===== config.mk =====
export PLATFORM = ihp-sg13g2
export DESIGN_NAME = time_set_ctrl
export DESIGN_NICKNAME = d
export VERILOG_FILES = /design/src/rtl/watch_pkg.sv /design/src/rtl/btn_debounce.sv /design/src/rtl/time_set_ctrl.sv
export SDC_FILE = /design/constraint.sdc
export NUM_CORES = 1
export LEC_CHECK = 0
export ABC_CLOCK_PERIOD_IN_PS = 1700
export BUFFER_PORTS_ARGS = -buffer_cell sg13g2_buf_2
export CORE_MARGIN = 18
export CORE_UTILIZATION = 57
export CTS_CLUSTER_DIAMETER = 100
export DETAILED_ROUTE_END_ITERATION = 6
export HOLD_SLACK_MARGIN = 0.05
export MAX_ROUTING_LAYER = Metal4
export PLACE_DENSITY_LB_ADDON = 0.08
export SLEW_MARGIN = 40
export SYNTH_ARGS = -nofsm -noshare
export SYNTH_HDL_FRONTEND = slang
export SYNTH_HIERARCHICAL = 1
export SYNTH_SLANG_ARGS = --single-unit

===== constraint.sdc =====
create_clock -name clk -period 1.7 [get_ports clk]
set_input_delay 0 -clock clk [delete_from_list [all_inputs] [get_ports clk]]
set_output_delay 0 -clock clk [all_outputs]
set_load 0.05 [all_outputs]

===== src/rtl/watch_pkg.sv =====
// Shared encodings and default timing parameters for the watch time-set logic.
// Auto-repeat is enabled by defining TIME_SET_AUTO_REPEAT_EN.
package watch_pkg;

    typedef enum logic [1:0] {
        RUN      = 2'd0,
        SET_HOUR = 2'd1,
        SET_MIN  = 2'd2
    } set_mode_e;

    localparam int DEF_DEBOUNCE_CYCLES = 4;
    localparam int DEF_REPEAT_DELAY    = 16;
    localparam int DEF_REPEAT_PERIOD   = 4;
    localparam int DEF_IDLE_TIMEOUT    = 64;

endpackage


===== src/rtl/btn_debounce.sv =====
// Two-flop synchronizer plus counting debouncer for one raw pushbutton.
// flip pulses for one cycle in the cycle the debounced level changes.
module btn_debounce
    import watch_pkg::*;
#(
    parameter int DEBOUNCE_CYCLES = DEF_DEBOUNCE_CYCLES
) (
    input  logic clk,
    input  logic reset_n,
    input  logic raw,
    output logic level,
    output logic flip
);

    localparam int CW = $clog2(DEBOUNCE_CYCLES + 1);

    logic [1:0]    sync;
    logic [CW-1:0] cnt;

    always_ff @(posedge clk or negedge reset_n) begin
        if (!reset_n) begin
            sync  <= '0;
            cnt   <= '0;
            level <= 1'b0;
            flip  <= 1'b0;
        end else begin
            sync <= {sync[0], raw};
            flip <= 1'b0;
            if (sync[1] != level) begin
                if (cnt == CW'(DEBOUNCE_CYCLES - 1)) begin
                    cnt   <= '0;
                    level <= sync[1];
                    flip  <= 1'b1;
                end else begin
                    cnt <= cnt + 1'b1;
                end
            end else begin
                cnt <= '0;
            end
        end
    end

endmodule


===== src/rtl/time_set_ctrl.sv =====
// Time-set controller: mode/up/down buttons drive set_mode, clock_enable and
// single-cycle inc/dec pulses. Define TIME_SET_AUTO_REPEAT_EN for auto-repeat.
module time_set_ctrl
    import watch_pkg::*;
#(
    parameter int DEBOUNCE_CYCLES = DEF_DEBOUNCE_CYCLES,
    parameter int REPEAT_DELAY    = DEF_REPEAT_DELAY,
    parameter int REPEAT_PERIOD   = DEF_REPEAT_PERIOD,
    parameter int IDLE_TIMEOUT    = DEF_IDLE_TIMEOUT
) (
    input  logic       clk,
    input  logic       reset_n,
    input  logic       btn_mode,
    input  logic       btn_up,
    input  logic       btn_down,
    output logic       min_inc,
    output logic       min_dec,
    output logic       hour_inc,
    output logic       hour_dec,
    output logic       clock_enable,
    output logic [1:0] set_mode
);

    // Hold and repeat counters share one width.
    localparam int HW = $clog2(REPEAT_DELAY + REPEAT_PERIOD + 1);
    localparam int IW = $clog2(IDLE_TIMEOUT + 1);

    logic mode_level, mode_flip;
    logic up_level, up_flip;
    logic down_level, down_flip;

    btn_debounce #(.DEBOUNCE_CYCLES(DEBOUNCE_CYCLES)) u_mode (
        .clk(clk), .reset_n(reset_n), .raw(btn_mode),
        .level(mode_level), .flip(mode_flip)
    );
    btn_debounce #(.DEBOUNCE_CYCLES(DEBOUNCE_CYCLES)) u_up (
        .clk(clk), .reset_n(reset_n), .raw(btn_up),
        .level(up_level), .flip(up_flip)
    );
    btn_debounce #(.DEBOUNCE_CYCLES(DEBOUNCE_CYCLES)) u_down (
        .clk(clk), .reset_n(reset_n), .raw(btn_down),
        .level(down_level), .flip(down_flip)
    );

    logic mode_rise, mode_fall, up_rise, down_rise;
    assign mode_rise = mode_flip & mode_level;
    assign mode_fall = mode_flip & ~mode_level;
    assign up_rise   = up_flip & up_level;
    assign down_rise = down_flip & down_level;

    set_mode_e     state_q, state_d;
    logic          ce_q, ce_d;
    logic [IW-1:0] idle_q, idle_d;
    logic [HW-1:0] hold_q, hold_d;
    logic          armed_q, armed_d;
    logic          long_q, long_d;
    logic          fire_up, fire_dn, active;
    logic          hi_d, hd_d, mi_d, md_d;
`ifdef TIME_SET_AUTO_REPEAT_EN
    logic [HW-1:0] rep_q, rep_d;
    logic          rep_act_q, rep_act_d;
`endif

    always_comb begin
        state_d = state_q;
        ce_d    = ce_q;
        idle_d  = idle_q;
        hold_d  = hold_q;
        armed_d = armed_q;
        long_d  = long_q;
        fire_up = 1'b0;
        fire_dn = 1'b0;
        active  = 1'b0;
`ifdef TIME_SET_AUTO_REPEAT_EN
        rep_d     = '0;
        rep_act_d = 1'b0;
`endif
        unique case (state_q)
            RUN: begin
                idle_d = '0;
                // Only a press that began in RUN may toggle or advance.
                if (mode_rise) begin
                    armed_d = 1'b1;
                    hold_d  = '0;
                    long_d  = 1'b0;
                end else if (mode_fall) begin
                    if (armed_q && !long_q) state_d = SET_HOUR;
                    armed_d = 1'b0;
                    hold_d  = '0;
                    long_d  = 1'b0;
                end else if (armed_q && mode_level && !long_q) begin
                    if (hold_q == HW'(REPEAT_DELAY - 1)) begin
                        ce_d   = ~ce_q;
                        long_d = 1'b1;
                    end else begin
                        hold_d = hold_q + 1'b1;
                    end
                end
            end
            SET_HOUR, SET_MIN: begin
                armed_d = 1'b0;
                hold_d  = '0;
                long_d  = 1'b0;
                if (mode_rise) begin
                    if (state_q == SET_HOUR) state_d = SET_MIN;
                    else                     state_d = RUN;
                    idle_d = '0;
                end else begin
                    fire_up = up_rise & ~down_level;
                    fire_dn = down_rise & ~up_level;
                    active  = up_rise | down_rise;
`ifdef TIME_SET_AUTO_REPEAT_EN
                    if (fire_up || fire_dn) begin
                        rep_act_d = 1'b1;
                    end else if (rep_act_q && (up_level ^ down_level)) begin
                        rep_act_d = 1'b1;
                        if (rep_q == HW'(REPEAT_DELAY - 1)) begin
                            rep_d   = HW'(REPEAT_DELAY - REPEAT_PERIOD);
                            fire_up = up_level;
                            fire_dn = down_level;
                            active  = 1'b1;
                        end else begin
                            rep_d = rep_q + 1'b1;
                        end
                    end
`endif
                    if (active) begin
                        idle_d = '0;
                    end else if (idle_q == IW'(IDLE_TIMEOUT - 1)) begin
                        state_d = RUN;
                        idle_d  = '0;
                    end else begin
                        idle_d = idle_q + 1'b1;
                    end
                end
            end
            default: state_d = RUN;
        endcase
        hi_d = fire_up && (state_q == SET_HOUR);
        hd_d = fire_dn && (state_q == SET_HOUR);
        mi_d = fire_up && (state_q == SET_MIN);
        md_d = fire_dn && (state_q == SET_MIN);
    end

    always_ff @(posedge clk or negedge reset_n) begin
        if (!reset_n) begin
            state_q  <= RUN;
            ce_q     <= 1'b1;
            idle_q   <= '0;
            hold_q   <= '0;
            armed_q  <= 1'b0;
            long_q   <= 1'b0;
            hour_inc <= 1'b0;
            hour_dec <= 1'b0;
            min_inc  <= 1'b0;
            min_dec  <= 1'b0;
        end else begin
            state_q  <= state_d;
            ce_q     <= ce_d;
            idle_q   <= idle_d;
            hold_q   <= hold_d;
            armed_q  <= armed_d;
            long_q   <= long_d;
            hour_inc <= hi_d;
            hour_dec <= hd_d;
            min_inc  <= mi_d;
            min_dec  <= md_d;
        end
    end

`ifdef TIME_SET_AUTO_REPEAT_EN
    always_ff @(posedge clk or negedge reset_n) begin
        if (!reset_n) begin
            rep_q     <= '0;
            rep_act_q <= 1'b0;
        end else begin
            rep_q     <= rep_d;
            rep_act_q <= rep_act_d;
        end
    end
`endif

    assign set_mode     = state_q;
    assign clock_enable = ce_q;

endmodule


===== ihp-sg13g2_excerpts/config.mk =====
# Some lines of ihp-sg13g2/config.mk
# The design's config.mk overrides what is set with ?=.
export DONT_USE_CELLS += \
sg13g2_lgcp_1 \
sg13g2_sighold \
sg13g2_slgcp_1 \
sg13g2_dfrbp_2
export CORE_MARGIN ?= 17.5
export PLACE_DENSITY ?= 0.65
export MIN_ROUTING_LAYER    ?= Metal2
export MAX_ROUTING_LAYER    ?= Metal5

===== ihp-sg13g2_excerpts/tech.lef =====
# Some lines of ihp-sg13g2/lef/sg13g2_tech.lef
LAYER Metal2
  TYPE ROUTING ;
  DIRECTION VERTICAL ;
  PITCH 0.48 ;
  WIDTH 0.20 ;
END Metal2
LAYER Metal3
  TYPE ROUTING ;
  DIRECTION HORIZONTAL ;
  PITCH 0.42 ;
  WIDTH 0.20 ;
END Metal3
LAYER Metal4
  TYPE ROUTING ;
  DIRECTION VERTICAL ;
  PITCH 0.48 ;
  WIDTH 0.20 ;
END Metal4
LAYER Metal5
  TYPE ROUTING ;
  DIRECTION HORIZONTAL ;
  PITCH 0.42 ;
  WIDTH 0.20 ;
END Metal5
# Some lines of ihp-sg13g2/lef/sg13g2_stdcell.lef
SITE CoreSite
  CLASS CORE ;
  SIZE 0.48 BY 3.78 ;
END CoreSite

===== ihp-sg13g2_excerpts/setRC.tcl =====
# Some lines of ihp-sg13g2/setRC.tcl
# Resistance in kohm and capacitance in pF, per um of wire. Final timing uses extracted values instead.
set_layer_rc -layer Metal2 -resistance 2.53519E-03 -capacitance 1.69121E-04
set_layer_rc -layer Metal3 -resistance 1.54329E-03 -capacitance 1.82832E-04
set_layer_rc -layer Metal4 -resistance 6.31424E-04 -capacitance 1.66454E-04
set_layer_rc -layer Metal5 -resistance 6.84051E-04 -capacitance 8.57431E-05
set_wire_rc -signal -resistance 2.07259E-03 -capacitance 1.73072E-04
set_wire_rc -clock -resistance 2.48603E-03 -capacitance 1.44812E-04

===== ihp-sg13g2_excerpts/cells.lib =====
/* An excerpt, not the whole library; the values are those that the flow read. Cells: for some kinds
   of gate, the type with the most total area after synthesis (run 1). Some cells of the worst setup
   path after synthesis (run 1) are included. Delay tables are given for some arcs of that path, cut
   to the rows and columns near its slews and loads. Of an arc's conditions, only those that set its
   delay on the path are kept. Further tables are examples, with their first few index points only.
   Everything else is left out. */
/* ihp-sg13g2/lib/sg13g2_stdcell_typ_1p20V_25C.lib */
library (sg13g2_stdcell_typ_1p20V_25C) {
  delay_model : table_lookup;
  capacitive_load_unit (1,pf);
  leakage_power_unit : "1pW";
  time_unit : "1ns";
  voltage_unit : "1V";
  nom_temperature : 25;
  nom_voltage : 1.2;
  operating_conditions (sg13g2_stdcell_typ_1p20V_25C) {
    process : 1;
    temperature : 25;
    voltage : 1.2;
  }
  lu_table_template (TIMING_DELAY_7x7ds1) {
    variable_1 : input_net_transition;
    variable_2 : total_output_net_capacitance;
  }
  power_lut_template (passive_POWER_7x1ds1) {
    variable_1 : input_transition_time;
  }
  cell (sg13g2_buf_2) {
    area : 9.072;
    pin (X) {
      direction : "output";
      function : "A";
      timing () {
        related_pin : "A";
        timing_sense : positive_unate;
        timing_type : combinational;
        cell_rise (TIMING_DELAY_7x7ds1) {
          index_1 ("0.174, 0.3294, 0.6408");
          index_2 ("0.001, 0.0468");
          values ( \
            "0.117733, 0.190429", \
            "0.152792, 0.229717", \
            "0.200937, 0.287749" \
          );
        }
      }
    }
    pin (A) {
      direction : "input";
      capacitance : 0.00261926;
      rise_capacitance : 0.002663;
      fall_capacitance : 0.00257552;
    }
  }
  cell (sg13g2_dfrbpq_1) {
    area : 48.9888;
    cell_leakage_power : 510.516;
    pin (Q) {
      direction : "output";
      function : "IQ";
      timing () {
        related_pin : "CLK";
        timing_sense : non_unate;
        timing_type : rising_edge;
        cell_rise (TIMING_DELAY_7x7ds1) {
          index_1 ("0.0186, 0.0966");
          index_2 ("0.039, 0.0648");
          values ( \
            "0.264872, 0.336742", \
            "0.303134, 0.374646" \
          );
        }
      }
    }
    pin (CLK) {
      direction : "input";
      capacitance : 0.00276968;
      rise_capacitance : 0.00296935;
      fall_capacitance : 0.00253673;
      internal_power () {
        rise_power (passive_POWER_7x1ds1) {
          index_1 ("0.0186, 0.0966");
          values ( \
            "0.0110468, 0.0106605" \
          );
        }
      }
    }
    pin (D) {
      direction : "input";
      capacitance : 0.00141962;
      rise_capacitance : 0.00140953;
      fall_capacitance : 0.00142972;
    }
    pin (RESET_B) {
      direction : "input";
      capacitance : 0.00508666;
      rise_capacitance : 0.00509659;
      fall_capacitance : 0.00507838;
    }
    ff (IQ,IQN) {
      clear : "RESET_B'";
      clocked_on : "CLK";
      next_state : "D";
    }
  }
  cell (sg13g2_nand2_1) {
    area : 7.2576;
    cell_leakage_power : 81.2456;
    pin (Y) {
      direction : "output";
      function : "!(A*B)";
      timing () {
        related_pin : "B";
        timing_sense : negative_unate;
        timing_type : combinational;
        cell_fall (TIMING_DELAY_7x7ds1) {
          index_1 ("0.0186, 0.0966");
          index_2 ("0.001, 0.0234, 0.039");
          values ( \
            "0.0350609, 0.128175, 0.191859", \
            "0.0596944, 0.16506, 0.229528" \
          );
        }
      }
    }
    pin (A) {
      direction : "input";
      capacitance : 0.00288593;
      rise_capacitance : 0.00292764;
      fall_capacitance : 0.00284422;
    }
    pin (B) {
      direction : "input";
      capacitance : 0.00297812;
      rise_capacitance : 0.00309603;
      fall_capacitance : 0.0028602;
    }
  }
  cell (sg13g2_nor2_1) {
    area : 7.2576;
    cell_leakage_power : 82.9235;
    pin (Y) {
      direction : "output";
      function : "!(A+B)";
    }
    pin (A) {
      direction : "input";
      capacitance : 0.00304068;
      rise_capacitance : 0.00301218;
      fall_capacitance : 0.00306918;
    }
    pin (B) {
      direction : "input";
      capacitance : 0.00291906;
      rise_capacitance : 0.00299277;
      fall_capacitance : 0.00284534;
    }
  }
  cell (sg13g2_o21ai_1) {
    area : 9.072;
    pin (Y) {
      direction : "output";
      function : "!((A1+A2)*B1)";
      timing () {
        related_pin : "B1";
        timing_sense : negative_unate;
        timing_type : combinational;
        when : "(!A1 * A2)";
        cell_rise (TIMING_DELAY_7x7ds1) {
          index_1 ("0.0186, 0.0966, 0.174");
          index_2 ("0.001, 0.0234, 0.039");
          values ( \
            "0.0262113, 0.103863, 0.156151", \
            "0.049992, 0.147256, 0.200681", \
            "0.0625123, 0.18345, 0.241251" \
          );
        }
      }
    }
    pin (A1) {
      direction : "input";
      capacitance : 0.00337155;
      rise_capacitance : 0.00346418;
      fall_capacitance : 0.00327892;
    }
    pin (A2) {
      direction : "input";
      capacitance : 0.0033406;
      rise_capacitance : 0.00352754;
      fall_capacitance : 0.00315366;
    }
    pin (B1) {
      direction : "input";
      capacitance : 0.00320963;
      rise_capacitance : 0.00329962;
      fall_capacitance : 0.00311964;
    }
  }
}

Use of the excerpt's cells after synthesis (run 1)

Cells by type:

| cell             | number | area of all instances (um2) |
|---|---|---|
| dfrbpq_1         | 42     | 2057.5 |
| nor2_1           | 17     | 123.4 |
| nand2_1          | 15     | 108.9 |
| o21ai_1          | 7      | 63.5 |
| buf_2            | 1      | 9.1 |
| other types (20) | 91     | 967.0 |
| total            | 173    | 3329.3 |

Worst setup path after synthesis (run 1), arc by arc

Ideal clock, no wire load.

Path type: register to register
Launch clock arrival: 0.0000 ns

Arc by arc:

| cell     | timing arc | transitions  | slew at the input (ns) | load (pF) | arc delay (ns) |
|---|---|---|---|---|---|
| dfrbpq_1 | CLK -> Q   | rise -> rise | 0.0000                 | 0.0527    | 0.2938 |
| buf_2    | A -> X     | rise -> rise | 0.2204                 | 0.0287    | 0.1730 |
| and2_1   | B -> X     | rise -> rise | 0.0741                 | 0.0039    | 0.1017 |
| buf_4    | A -> X     | rise -> rise | 0.0401                 | 0.0266    | 0.1033 |
| buf_4    | A -> X     | rise -> rise | 0.0442                 | 0.0296    | 0.1080 |
| nand2_1  | B -> Y     | rise -> fall | 0.0472                 | 0.0031    | 0.0533 |
| o21ai_1  | B1 -> Y    | fall -> rise | 0.0416                 | 0.0025    | 0.0387 |
| or2_1    | A -> X     | rise -> rise | 0.0724                 | 0.0014    | 0.0832 |

Arrival time: 0.9551 ns
Required time: 1.5841 ns
Setup slack: 0.6291 ns

==> run_results.csv, run 1 <==
group,metric,value,unit
logic_synthesis,synthCells,173,
logic_synthesis,synthesis.area_per_instance,19.2,um^2
grt,grt_pass1_wl,7820,um
sta,worst_setup_slack_final,0.628,ns
grt,grt_util_all_layers,0.0761,
detailed_routing,dr.pass1.iters,5,
hold_path,hold_class,"flop to flop",
pwr,switching_share,0.209,
floorplan,floorplan.die.height,112,um
grt,antenna_found_initial,0,
outcome,outcome,"finished, final reports clean",
floorplan,nWellTaps,0,
grt,grt_overflow,0,
finish,mostFrequentLayoutCell,"sg13g2_dfrbpq_1",
logic_synthesis,synthTopCellsByArea,"sg13g2_dfrbpq_1 62%, sg13g2_nor2_1 3.7%, sg13g2_nand2_1 3.3%, sg13g2_nor3_1 3.3%, sg13g2_xnor2_1 3.1%",
finish,layout-area-overhead-vs-synth,11.1,%
pwr,ir_drop,3.29,mV
sta,min_period_over_period,0.631,
critical_path,critical_path_peak_fanout,7,
placement,dpl_worst_slack,0.655,ns
clocking,number_of_clock_buffers_inserted_by_tritoncts,9,
pwr,power.sequential.fraction,0.689,
critical_path,setup.worst_path.class,"flop to flop",
logic_synthesis,syn_nets,178,
sta,tightestPinTransition,0.247,ns
detailed_routing,metal4_wire_length,91,um
detailed_routing,detail_route.vias_per_cell,6.27,
hold_path,hold-path-cell-count,0,
sta,final-hold-violation-count,0,
detailed_routing,routed-via-count,1322,
clocking,ctsHtreeMaxLevel,3,
sta,final-setup-viol-count,0,
detailed_routing,detailedRoute.firstIterationViolations,134,
logic_synthesis,yosys_register_bits,42,
sta,drv_fanout,0,
pwr,p_leak,127,nW
job,timing.max_cap.violations,0,
critical_path,cp_data_arrival_time,1.16,ns
pwr,pwrdens,652,nW/um^2
floorplan,row_count,19,
pwr,post-layout-total-power,2.41,mW
critical_path,crit-reg2reg-launch,"set_mode[0]",
critical_path,cp_data_required_time,1.79,ns
sta,rsz0062_at_grt,"no",
floorplan,core_region_area,5450,um^2
detailed_routing,top_layer_used,"Metal4",
pwr,pwr-share-comb,0.138,
placement,gp_congestion,0.559,
logic_synthesis,area_share_of_the_largest_cell_type_after_synthesis,0.618,
critical_path,cpPeakStageDelay,0.25,ns
critical_path,timing.reg2reg.worst_path_depth,5,
logic_synthesis,fraction_of_the_mapped_netlist_area_in_compound_gates,0.0676,
floorplan,design.portCount,12,
critical_path,cp-end-kind,"flop",
finish,finish.net_count,212,
logic_synthesis,muxShareOfSynthArea,0.0218,
logic_synthesis,synthesis.area,3330,um^2
detailed_routing,wl_metal2,2350,um
pwr,switching_power,0.504,mW
logic_synthesis,post_synth_xor_area_fraction,0.0305,
sta,slew_headroom,0.901,
sta,max_freq,0.933,GHz
floorplan,dieWidth,112,um
placement,dpl.cell_count,192,
placement,io_buffers,11,
logic_synthesis,synth.distinct_cells,25,
sta,timing.setup.tns,0,ns
logic_synthesis,share_of_the_yosys_chip_area_belonging_to_registers,0.618,
finish,instances_no_fill,211,
clocking,cts_sinks,42,
sta,maxSlewViolCount,0,
logic_synthesis,yosys_warnings,6,
critical_path,critPathSlowestCell,"sg13g2_dfrbpq_1",
finish,layout.cells.most_common_list,"42 x sg13g2_dfrbpq_1, 17 x sg13g2_nor2_1, 16 x sg13g2_inv_1",
detailed_routing,routed_metal3_length,1970,um
floorplan,floorplan.initialDensity,0.611,
grt,pin_count_of_the_biggest_net_entering_global_routing,9,
hold_path,hold_start,"u_up/sync[0]",
placement,post-dp-hpwl,3290,um
critical_path,launching_instance_or_port_of_the_critical_path,"set_mode[0]",
finish,antenna_cells,0,
clocking,post-cts-setup-buffers,0,
sta,fin_worst_skew,0.00452,ns
clocking,tritoncts,"built",
finish,finish.utilization,0.679,
clocking,root_buffer,"sg13g2_buf_4",
floorplan,floorplan.die_area,12600,um^2
logic_synthesis,post_synth_and_or_nand_nor_area_fraction,0.234,
detailed_routing,postRouteWirelength,4410,um
grt,first_global_vias,1390,
clocking,skew_pair_late_insertion_delay,0.22,ns
detailed_routing,route.antenna.remaining_nets,0,
detailed_routing,wl_per_cell,20.9,um
critical_path,path_cells,"and2_1 > buf_1 > or2_1 > nand4_1 > o21ai_1",
logic_synthesis,main_combinational_cell_family_by_area_after_synthesis,"simple AND/OR/NAND/NOR gates",
critical_path,start_kind,"flop",
clocking,clockBufferDepth,2,
pwr,p_int,1.91,mW
logic_synthesis,synth_top_area_cell,"sg13g2_dfrbpq_1",
finish,post_route_cells_drive_above_1_share,0.0995,
pwr,clockPowerShare,0.173,
detailed_routing,remaining_drc_errors,0,
sta,finalCriticalPeriod,1.07,ns
clocking,path_clk_slew,0.05,ns
logic_synthesis,main_flop_type_after_synthesis,"sg13g2_dfrbpq_1",
## stage by stage
step / instance area, um^2 / hold WS, ns
CTS: 3700 / 0.198
floorplan: 3330 / 0.0322
global placement: 3470 / 0.0910
global route: 3700 / 0.201
finish: 3700 / 0.197
detailed placement: 3470 / 0.0911
## worst paths after layout
check | endpoint | slack, ns
worst min-delay path | u_up/sync[1] | 0.20
max in group asynchronous | idle_q[3] | 0.85
worst min register to register | u_up/sync[1] | 0.20
min in group asynchronous | u_up/cnt[0] | 0.33
worst max register to register | hold_q[1] | 0.63
worst max-delay path | hold_q[1] | 0.63
## worst max-delay path, delay by kind of cell, from the launching register on
family,cells,cell delay (ns)
flip-flops,1,0.25
buffers and inverters,1,0.18
AO/OA/AOI/OAI,1,0.07
AND/OR/NAND/NOR,3,0.44
## synthesized netlist by cell type, drive strengths merged (3+ instances only)
| cell type | instances |
|---|---|
| nor4 | 4 |
| nand3 | 5 |
| nand4 | 6 |
| xnor2 | 7 |
| a21oi | 7 |
| mux2 | 4 |
| nor2 | 17 |
| inv | 10 |
| a21o | 6 |
| buf | 3 |
| and2 | 5 |
| or2 | 4 |
| nor2b | 3 |
| nand3b | 6 |
| nand2b | 4 |
| o21ai | 7 |
| dfrbpq | 42 |
| nor3 | 12 |
| nand2 | 15 |
## power by group through the flow
| stage | sequential, mW | clock (mW) | combinational (mW) |
|---|---|---|---|
| final | 1.66 | 0.418 | 0.334 |
| after detailed placement | 1.68 | 0 | 0.324 |
| after global placement | 1.67 | 0 | 0.313 |
| after floorplan | 1.66 | 0 | 0.237 |
| after CTS | 1.66 | 0.432 | 0.333 |
| after global routing | 1.68 | 0.474 | 0.379 |
## area by class of cell
class	instances	area, um^2
clock inverters	6	32.7
inverters	10	54.4
multi-input cells	118	1180
flip-flops and latches	42	2060
clock buffers	9	131
fillers	259	1750
repair buffers	26	245
## per-layer routing
layer | vias up | global-route usage
Metal1 | 703 | -
Metal2 | 597 | 0.143
Metal3 | 22 | 0.0829
Metal4 | 0 | 0
Metal5 | - | -
## state kept, by name (all words and copies together) (netlist names), 2 cells and up
signal and cells:
u_mode/cnt 3, u_up/cnt 3, u_down/cnt 3, hold_q 5
idle_q 7, u_mode/sync 2, u_down/sync 2, u_up/sync 2
set_mode 2
## logic make-up after synthesis
kind of cell | Yosys count
AND/OR/NAND/NOR | 85
flip-flops | 42
AO/OA/AOI/OAI | 22
buffers and inverters | 13
XOR/XNOR | 7
multiplexers | 4
## timing repair
| action | 4_1_cts | 5_1_grt |
|---|---|---|
| resized for setup | 0 | 0 |
| hold buffers | 4 | 0 |
| endpoints found under the hold margin | 5 | 0 |
| setup endpoints to repair | 0 | 0 |
Power figures use the tool's default switching activity.
==> inputs of run 2 (changes only) <==
- ABC_CLOCK_PERIOD_IN_PS: 1700 -> 900
- CORE_UTILIZATION: 57 -> 52
- clock period: 1.7 -> 0.9 ns (I/O delays scaled with it)
==> run_results.csv, run 2 (synthesis results as in run 1) <==
group,metric,value,unit
grt,pin_count_of_the_biggest_net_entering_global_routing,9,
outcome,outcome,"complete, but fails checks",
grt,first_global_vias,1457,
finish,largest_register,"idle_q",
floorplan,design.portCount,12,
sta,fin_worst_skew,0.00784,ns
clocking,tritoncts,"built",
placement,gp_congestion,0.578,
detailed_routing,routed-via-count,1476,
finish,final_standard_cell_area_without_fillers,4190,um^2
floorplan,floorplan.die_area,13500,um^2
detailed_routing,wl_metal2,3000,um
sta,final-hold-violation-count,0,
detailed_routing,wl_per_cell,21.0,um
critical_path,crit_top_cell,"sg13g2_a22oi_1",
finish,seq_area,2070,um^2
clocking,ctsHtreeMaxLevel,3,
finish,num-fill-cells,273,
detailed_routing,detailedRoute.firstIterationViolations,110,
pwr,p_int,3.75,mW
critical_path,cp_data_required_time,1.02,ns
floorplan,nWellTaps,0,
clocking,number_of_clock_buffers_inserted_by_tritoncts,9,
sta,tightestPinTransition,0.205,ns
pwr,switching_power,1.05,mW
grt,grt_util_all_layers,0.0769,
finish,post_route_cells_drive_above_1_share,0.242,
pwr,power.sequential.fraction,0.642,
pwr,post-layout-total-power,4.81,mW
finish,finish.net_count,253,
critical_path,cp_data_arrival_time,1.07,ns
detailed_routing,route.antenna.remaining_nets,0,
finish,layout-area-overhead-vs-synth,25.8,%
sta,maxSlewViolCount,0,
placement,io_buffers,11,
detailed_routing,detail_route.vias_per_cell,5.86,
pwr,switching_share,0.219,
detailed_routing,postRouteWirelength,5290,um
finish,top_registers,"idle_q (7), hold_q (5)",
clocking,path_clk_slew,0.05,ns
clocking,root_buffer,"sg13g2_buf_4",
finish,largest_reg_flops,7,
sta,max_freq,1.04,GHz
sta,timing.setup.tns,-0.106,ns
critical_path,critPathSlowestCell,"sg13g2_dfrbpq_1",
critical_path,cpPeakStageDelay,0.18,ns
critical_path,cp-end-kind,"flop",
pwr,pwrdens,1150,nW/um^2
clocking,skew_pair_late_insertion_delay,0.23,ns
detailed_routing,metal4_wire_length,140,um
sta,rsz0062_at_grt,"yes",
detailed_routing,dr.pass1.iters,4,
sta,worst_setup_slack_final,-0.0588,ns
critical_path,critical_path_peak_fanout,4,
detailed_routing,remaining_drc_errors,0,
critical_path,setup.worst_path.class,"flop to flop",
hold_path,hold_class,"flop to flop",
critical_path,path_cells,"a22oi_1 > buf_2 > nand4_1 > a22oi_1 > a21o_1",
grt,grt_pass1_wl,8400,um
sta,slew_headroom,0.918,
floorplan,dieWidth,116,um
clocking,cts_sinks,42,
sta,min_period_over_period,1.07,
finish,antenna_cells,0,
floorplan,floorplan.initialDensity,0.553,
grt,antenna_found_initial,0,
floorplan,floorplan.die.height,116,um
pwr,clockPowerShare,0.169,
sta,final-setup-viol-count,4,
finish,multi_input_comb_area,1300,um^2
pwr,p_leak,140,nW
floorplan,row_count,20,
sta,drv_fanout,0,
floorplan,core_region_area,6020,um^2
pwr,pwr-share-comb,0.189,
critical_path,start_kind,"flop",
sta,worst_hold_slack,0.194,ns
pwr,ir_drop,11.3,mV
finish,layout.cells.most_common_list,"38 x sg13g2_buf_1, 37 x sg13g2_dfrbpq_1, 22 x sg13g2_buf_2",
job,timing.max_cap.violations,0,
finish,instances_no_fill,252,
outcome,failed_checks,"negative setup slack",
placement,post-dp-hpwl,3600,um
placement,placed_area,3680,um^2
placement,dpl.cell_count,212,
detailed_routing,routed_metal3_length,2150,um
sta,finalCriticalPeriod,0.959,ns
grt,grt_overflow,0,
clocking,clockBufferDepth,2,
finish,mostFrequentLayoutCell,"sg13g2_buf_1",
## run 2: changes by cell type in the layout (fill, tap and decap cells not counted), moves of 5 or more
cell             before  now
sg13g2_buf_1         11   38
sg13g2_buf_2         11   22
sg13g2_dfrbpq_1      42   37
sg13g2_dfrbpq_2       0    5
sg13g2_nor3_1        12    6
sg13g2_nor3_2         0    6
## run 2: area by class of cell
cell class / count / share of cell area
clock buffer: 9 / 0.0312
sequential: 42 / 0.493
multi-input combinational: 118 / 0.311
timing repair buffer: 67 / 0.144
inverter: 10 / 0.0130
clock inverter: 6 / 0.00780
## run 2: power by group through the flow
stage	Combinational (mW)	Clock, mW	Sequential [mW]
finish	0.910	0.812	3.09
global route	1.01	0.908	3.10
CTS	0.811	0.834	3.08
detailed placement	0.761	0	3.11
global placement	0.747	0	3.10
floorplan	0.467	0	3.15
## run 2: per-layer routing
layer / global-route usage / vias up / share of wire
Metal5: - / - / 0
Metal1: - / 784 / -
Metal2: 0.150 / 663 / 0.57
Metal4: 0 / 0 / 0.026
Metal3: 0.0799 / 29 / 0.41
## run 2: critical path: cells and delay by family (launching register included)
kind	cells	cell delay (ns)
AO/OA/AOI/OAI	3	0.39
flip-flops	1	0.18
AND/OR/NAND/NOR	1	0.13
buffers and inverters	1	0.14
## run 2: what timing repair did
action | 4_1_cts | 5_1_grt
endpoints found under the hold margin | 8 | 0
pin swaps | 11 | 23
setup endpoints to repair | 7 | 19
gates resized for setup | 7 | 20
cloned | 0 | 0
hold buffers | 4 | 0
setup buffers | 8 | 13
## run 2: final timing paths
kind | endpoint | slack (ns) | cells after the start | start
setup / recovery | idle_q[6] | -0.06 | 5 | u_up/flip
setup reg to reg | idle_q[6] | -0.06 | 5 | u_up/flip
max in group asynchronous | set_mode[1] | 0.22 | 4 | reset_n
min in group asynchronous | u_up/cnt[0] | 0.39 | 2 | reset_n
hold / removal | u_down/sync[1] | 0.19 | 0 | u_down/sync[0]
hold reg to reg | u_down/sync[1] | 0.19 | 0 | u_down/sync[0]
## run 2: per-stage QoR
step	worst slack, ns	utilization
after floorplan	-0.0373	-
after global placement	0.0128	0.611
after detailed placement	-0.0676	0.611
after CTS	-0.000983	0.664
after global routing	-0.0940	0.695
final	-0.0588	0.695
==> inputs of run 3 (changes only) <==
- RECOVER_POWER: unset -> 25
- REMOVE_ABC_BUFFERS: unset -> 1
==> run_results.csv, run 3 (synthesis results as in run 1) <==
group,metric,value,unit
floorplan,core_region_area,6020,um^2
critical_path,endpoint,"idle_q[1]",
sta,rsz0062_at_grt,"yes",
detailed_routing,routed_metal3_length,2000,um
outcome,outcome,"complete, but fails checks",
sta,slew_headroom,0.911,
grt,grt_pass1_wl,8200,um
clocking,cts_sinks,42,
critical_path,path_buf_inv,2,
floorplan,nWellTaps,0,
finish,finish.net_count,249,
pwr,switching_share,0.214,
critical_path,start_kind,"flop",
clocking,number_of_clock_buffers_inserted_by_tritoncts,9,
floorplan,floorplan.die.height,116,um
sta,final-setup-viol-count,2,
sta,min_period_over_period,1.02,
finish,top_registers,"idle_q (7), hold_q (5)",
hold_path,hold_class,"flop to flop",
critical_path,launching_instance_or_port_of_the_critical_path,"u_up/level",
critical_path,critical_path_peak_fanout,4,
critical_path,crit_family,"compound AO/OA/AOI/OAI gates",
finish,layout.cells.most_common_list,"39 x sg13g2_dfrbpq_1, 39 x sg13g2_buf_1, 16 x sg13g2_inv_1, 16 x sg13g2_nor2_1, 16 x sg13g2_buf_2",
detailed_routing,detailedRoute.firstIterationViolations,69,
pwr,pwr-share-comb,0.184,
sta,drv_fanout,0,
detailed_routing,postRouteWirelength,5030,um
finish,largest_register,"idle_q",
critical_path,cp_data_required_time,1.01,ns
sta,worst_hold_slack,0.196,ns
outcome,failed_checks,"negative setup slack",
finish,finish.utilization,0.683,
pwr,switching_power,1.01,mW
pwr,power.sequential.fraction,0.649,
clocking,skew_pair_late_insertion_delay,0.22,ns
floorplan,row_count,20,
pwr,pwrdens,1150,nW/um^2
grt,pin_count_of_the_biggest_net_entering_global_routing,9,
critical_path,setup.worst_path.class,"flop to flop",
critical_path,path_cells,"a22oi_1 > nand3_1 > buf_4 > buf_1 > o21ai_1 > or2_1",
sta,maxSlewViolCount,0,
critical_path,crit-reg2reg-launch,"u_up/level",
pwr,ir_drop,9.18,mV
critical_path,timing.critical_path.depth,6,
clocking,clockBufferDepth,2,
sta,max_freq,1.08,GHz
grt,first_global_vias,1436,
detailed_routing,remaining_drc_errors,0,
critical_path,cp-end-kind,"flop",
sta,final-hold-violation-count,0,
pwr,p_int,3.73,mW
finish,num-fill-cells,288,
grt,antenna_found_initial,0,
detailed_routing,metal4_wire_length,109,um
placement,post-dp-hpwl,3610,um
detailed_routing,detail_route.vias_per_cell,5.62,
clocking,tritoncts,"built",
clocking,path_clk_slew,0.04,ns
sta,finalCriticalPeriod,0.922,ns
critical_path,r2r-end,"idle_q[1]",
sta,tightestPinTransition,0.224,ns
placement,gp_congestion,0.572,
pwr,clockPowerShare,0.167,
critical_path,timing.reg2reg.worst_path_depth,6,
clocking,root_buffer,"sg13g2_buf_4",
finish,multi_input_comb_area,1260,um^2
floorplan,floorplan.die_area,13500,um^2
hold_path,hold_start,"u_up/sync[0]",
detailed_routing,top_layer_used,"Metal4",
critical_path,setup.reg_to_reg.worst_slack,-0.02,ns
floorplan,dieWidth,116,um
detailed_routing,wl_per_cell,20.3,um
sta,worst_setup_slack_final,-0.0223,ns
finish,antenna_cells,0,
finish,layout-area-overhead-vs-synth,23.5,%
clocking,ctsHtreeMaxLevel,3,
grt,grt_overflow,0,
finish,largest_reg_flops,7,
detailed_routing,wl_metal2,2910,um
critical_path,cp_data_arrival_time,1.03,ns
critical_path,critPathSlowestCell,"sg13g2_dfrbpq_1",
finish,seq_area,2060,um^2
floorplan,design.portCount,12,
detailed_routing,route.antenna.remaining_nets,0,
critical_path,cpPeakStageDelay,0.18,ns
sta,fin_worst_skew,0.00354,ns
placement,io_buffers,11,
job,timing.max_cap.violations,0,
floorplan,floorplan.initialDensity,0.553,
pwr,p_leak,143,nW
grt,grt_util_all_layers,0.0755,
detailed_routing,routed-via-count,1394,
finish,post_route_cells_drive_above_1_share,0.190,
placement,dpl_worst_slack,-0.0749,ns
detailed_routing,dr.pass1.iters,4,
## run 3: worst min-delay path by stage
| stage | end | slack [ns] | depth (start not counted) |
|---|---|---|---|
| detailed placement | u_down/sync[0] | 0.09 | 1 |
| finish | u_up/sync[1] | 0.20 | 0 |
| CTS | u_up/sync[1] | 0.20 | 0 |
| global placement | u_mode/sync[0] | 0.09 | 1 |
| global route | u_up/sync[1] | 0.20 | 0 |
| floorplan | u_down/sync[0] | 0.03 | 0 |
## run 3: routing by layer
metal / GRT usage / vias up
Metal4: 0.00139 / 0
Metal3: 0.0793 / 25
Metal2: 0.145 / 592
Metal5: - / -
Metal1: - / 777
## run 3: worst register-to-register path: cells and delay by family, from the launching register on
kind	cells	stage delay, ns
flops	1	0.18
buf+inv	2	0.18
simple gates	2	0.21
compound gates	2	0.23
## run 3: area by class of cell
| cell class | instances | share of cell area |
|---|---|---|
| inverters | 10 | 0.0132 |
| clock inverters | 6 | 0.00794 |
| clock buffers | 9 | 0.0318 |
| repair buffers | 63 | 0.139 |
| multi-input cells | 118 | 0.307 |
| flip-flops and latches | 42 | 0.502 |
## run 3: through the flow
stage	power (mW)	setup TNS [ns]	instance area, um^2	instances
2_1_floorplan	3.58	-1.56	3290	170
5_1_grt	4.94	-0.635	4110	248
6_report	4.74	-0.0243	4110	248
4_1_cts	4.75	0	4050	246
3_5_place_dp	3.88	-0.326	3670	215
3_3_place_gp	3.84	-0.0550	3670	215
## run 3: power groups by stage
stage	clock network [mW]	logic (mW)	registers, mW
6_report	0.794	0.871	3.08
5_1_grt	0.884	0.959	3.10
4_1_cts	0.824	0.856	3.07
3_5_place_dp	0	0.774	3.10
3_3_place_gp	0	0.749	3.09
2_1_floorplan	0	0.431	3.15
## run 3: repair_timing
item	in CTS	in global routing
setup buffers	12	2
gates resized for setup	5	16
pin swaps	9	18
hold endpoints to repair	7	0
endpoints found under the setup margin	10	17
hold buffers	4	0
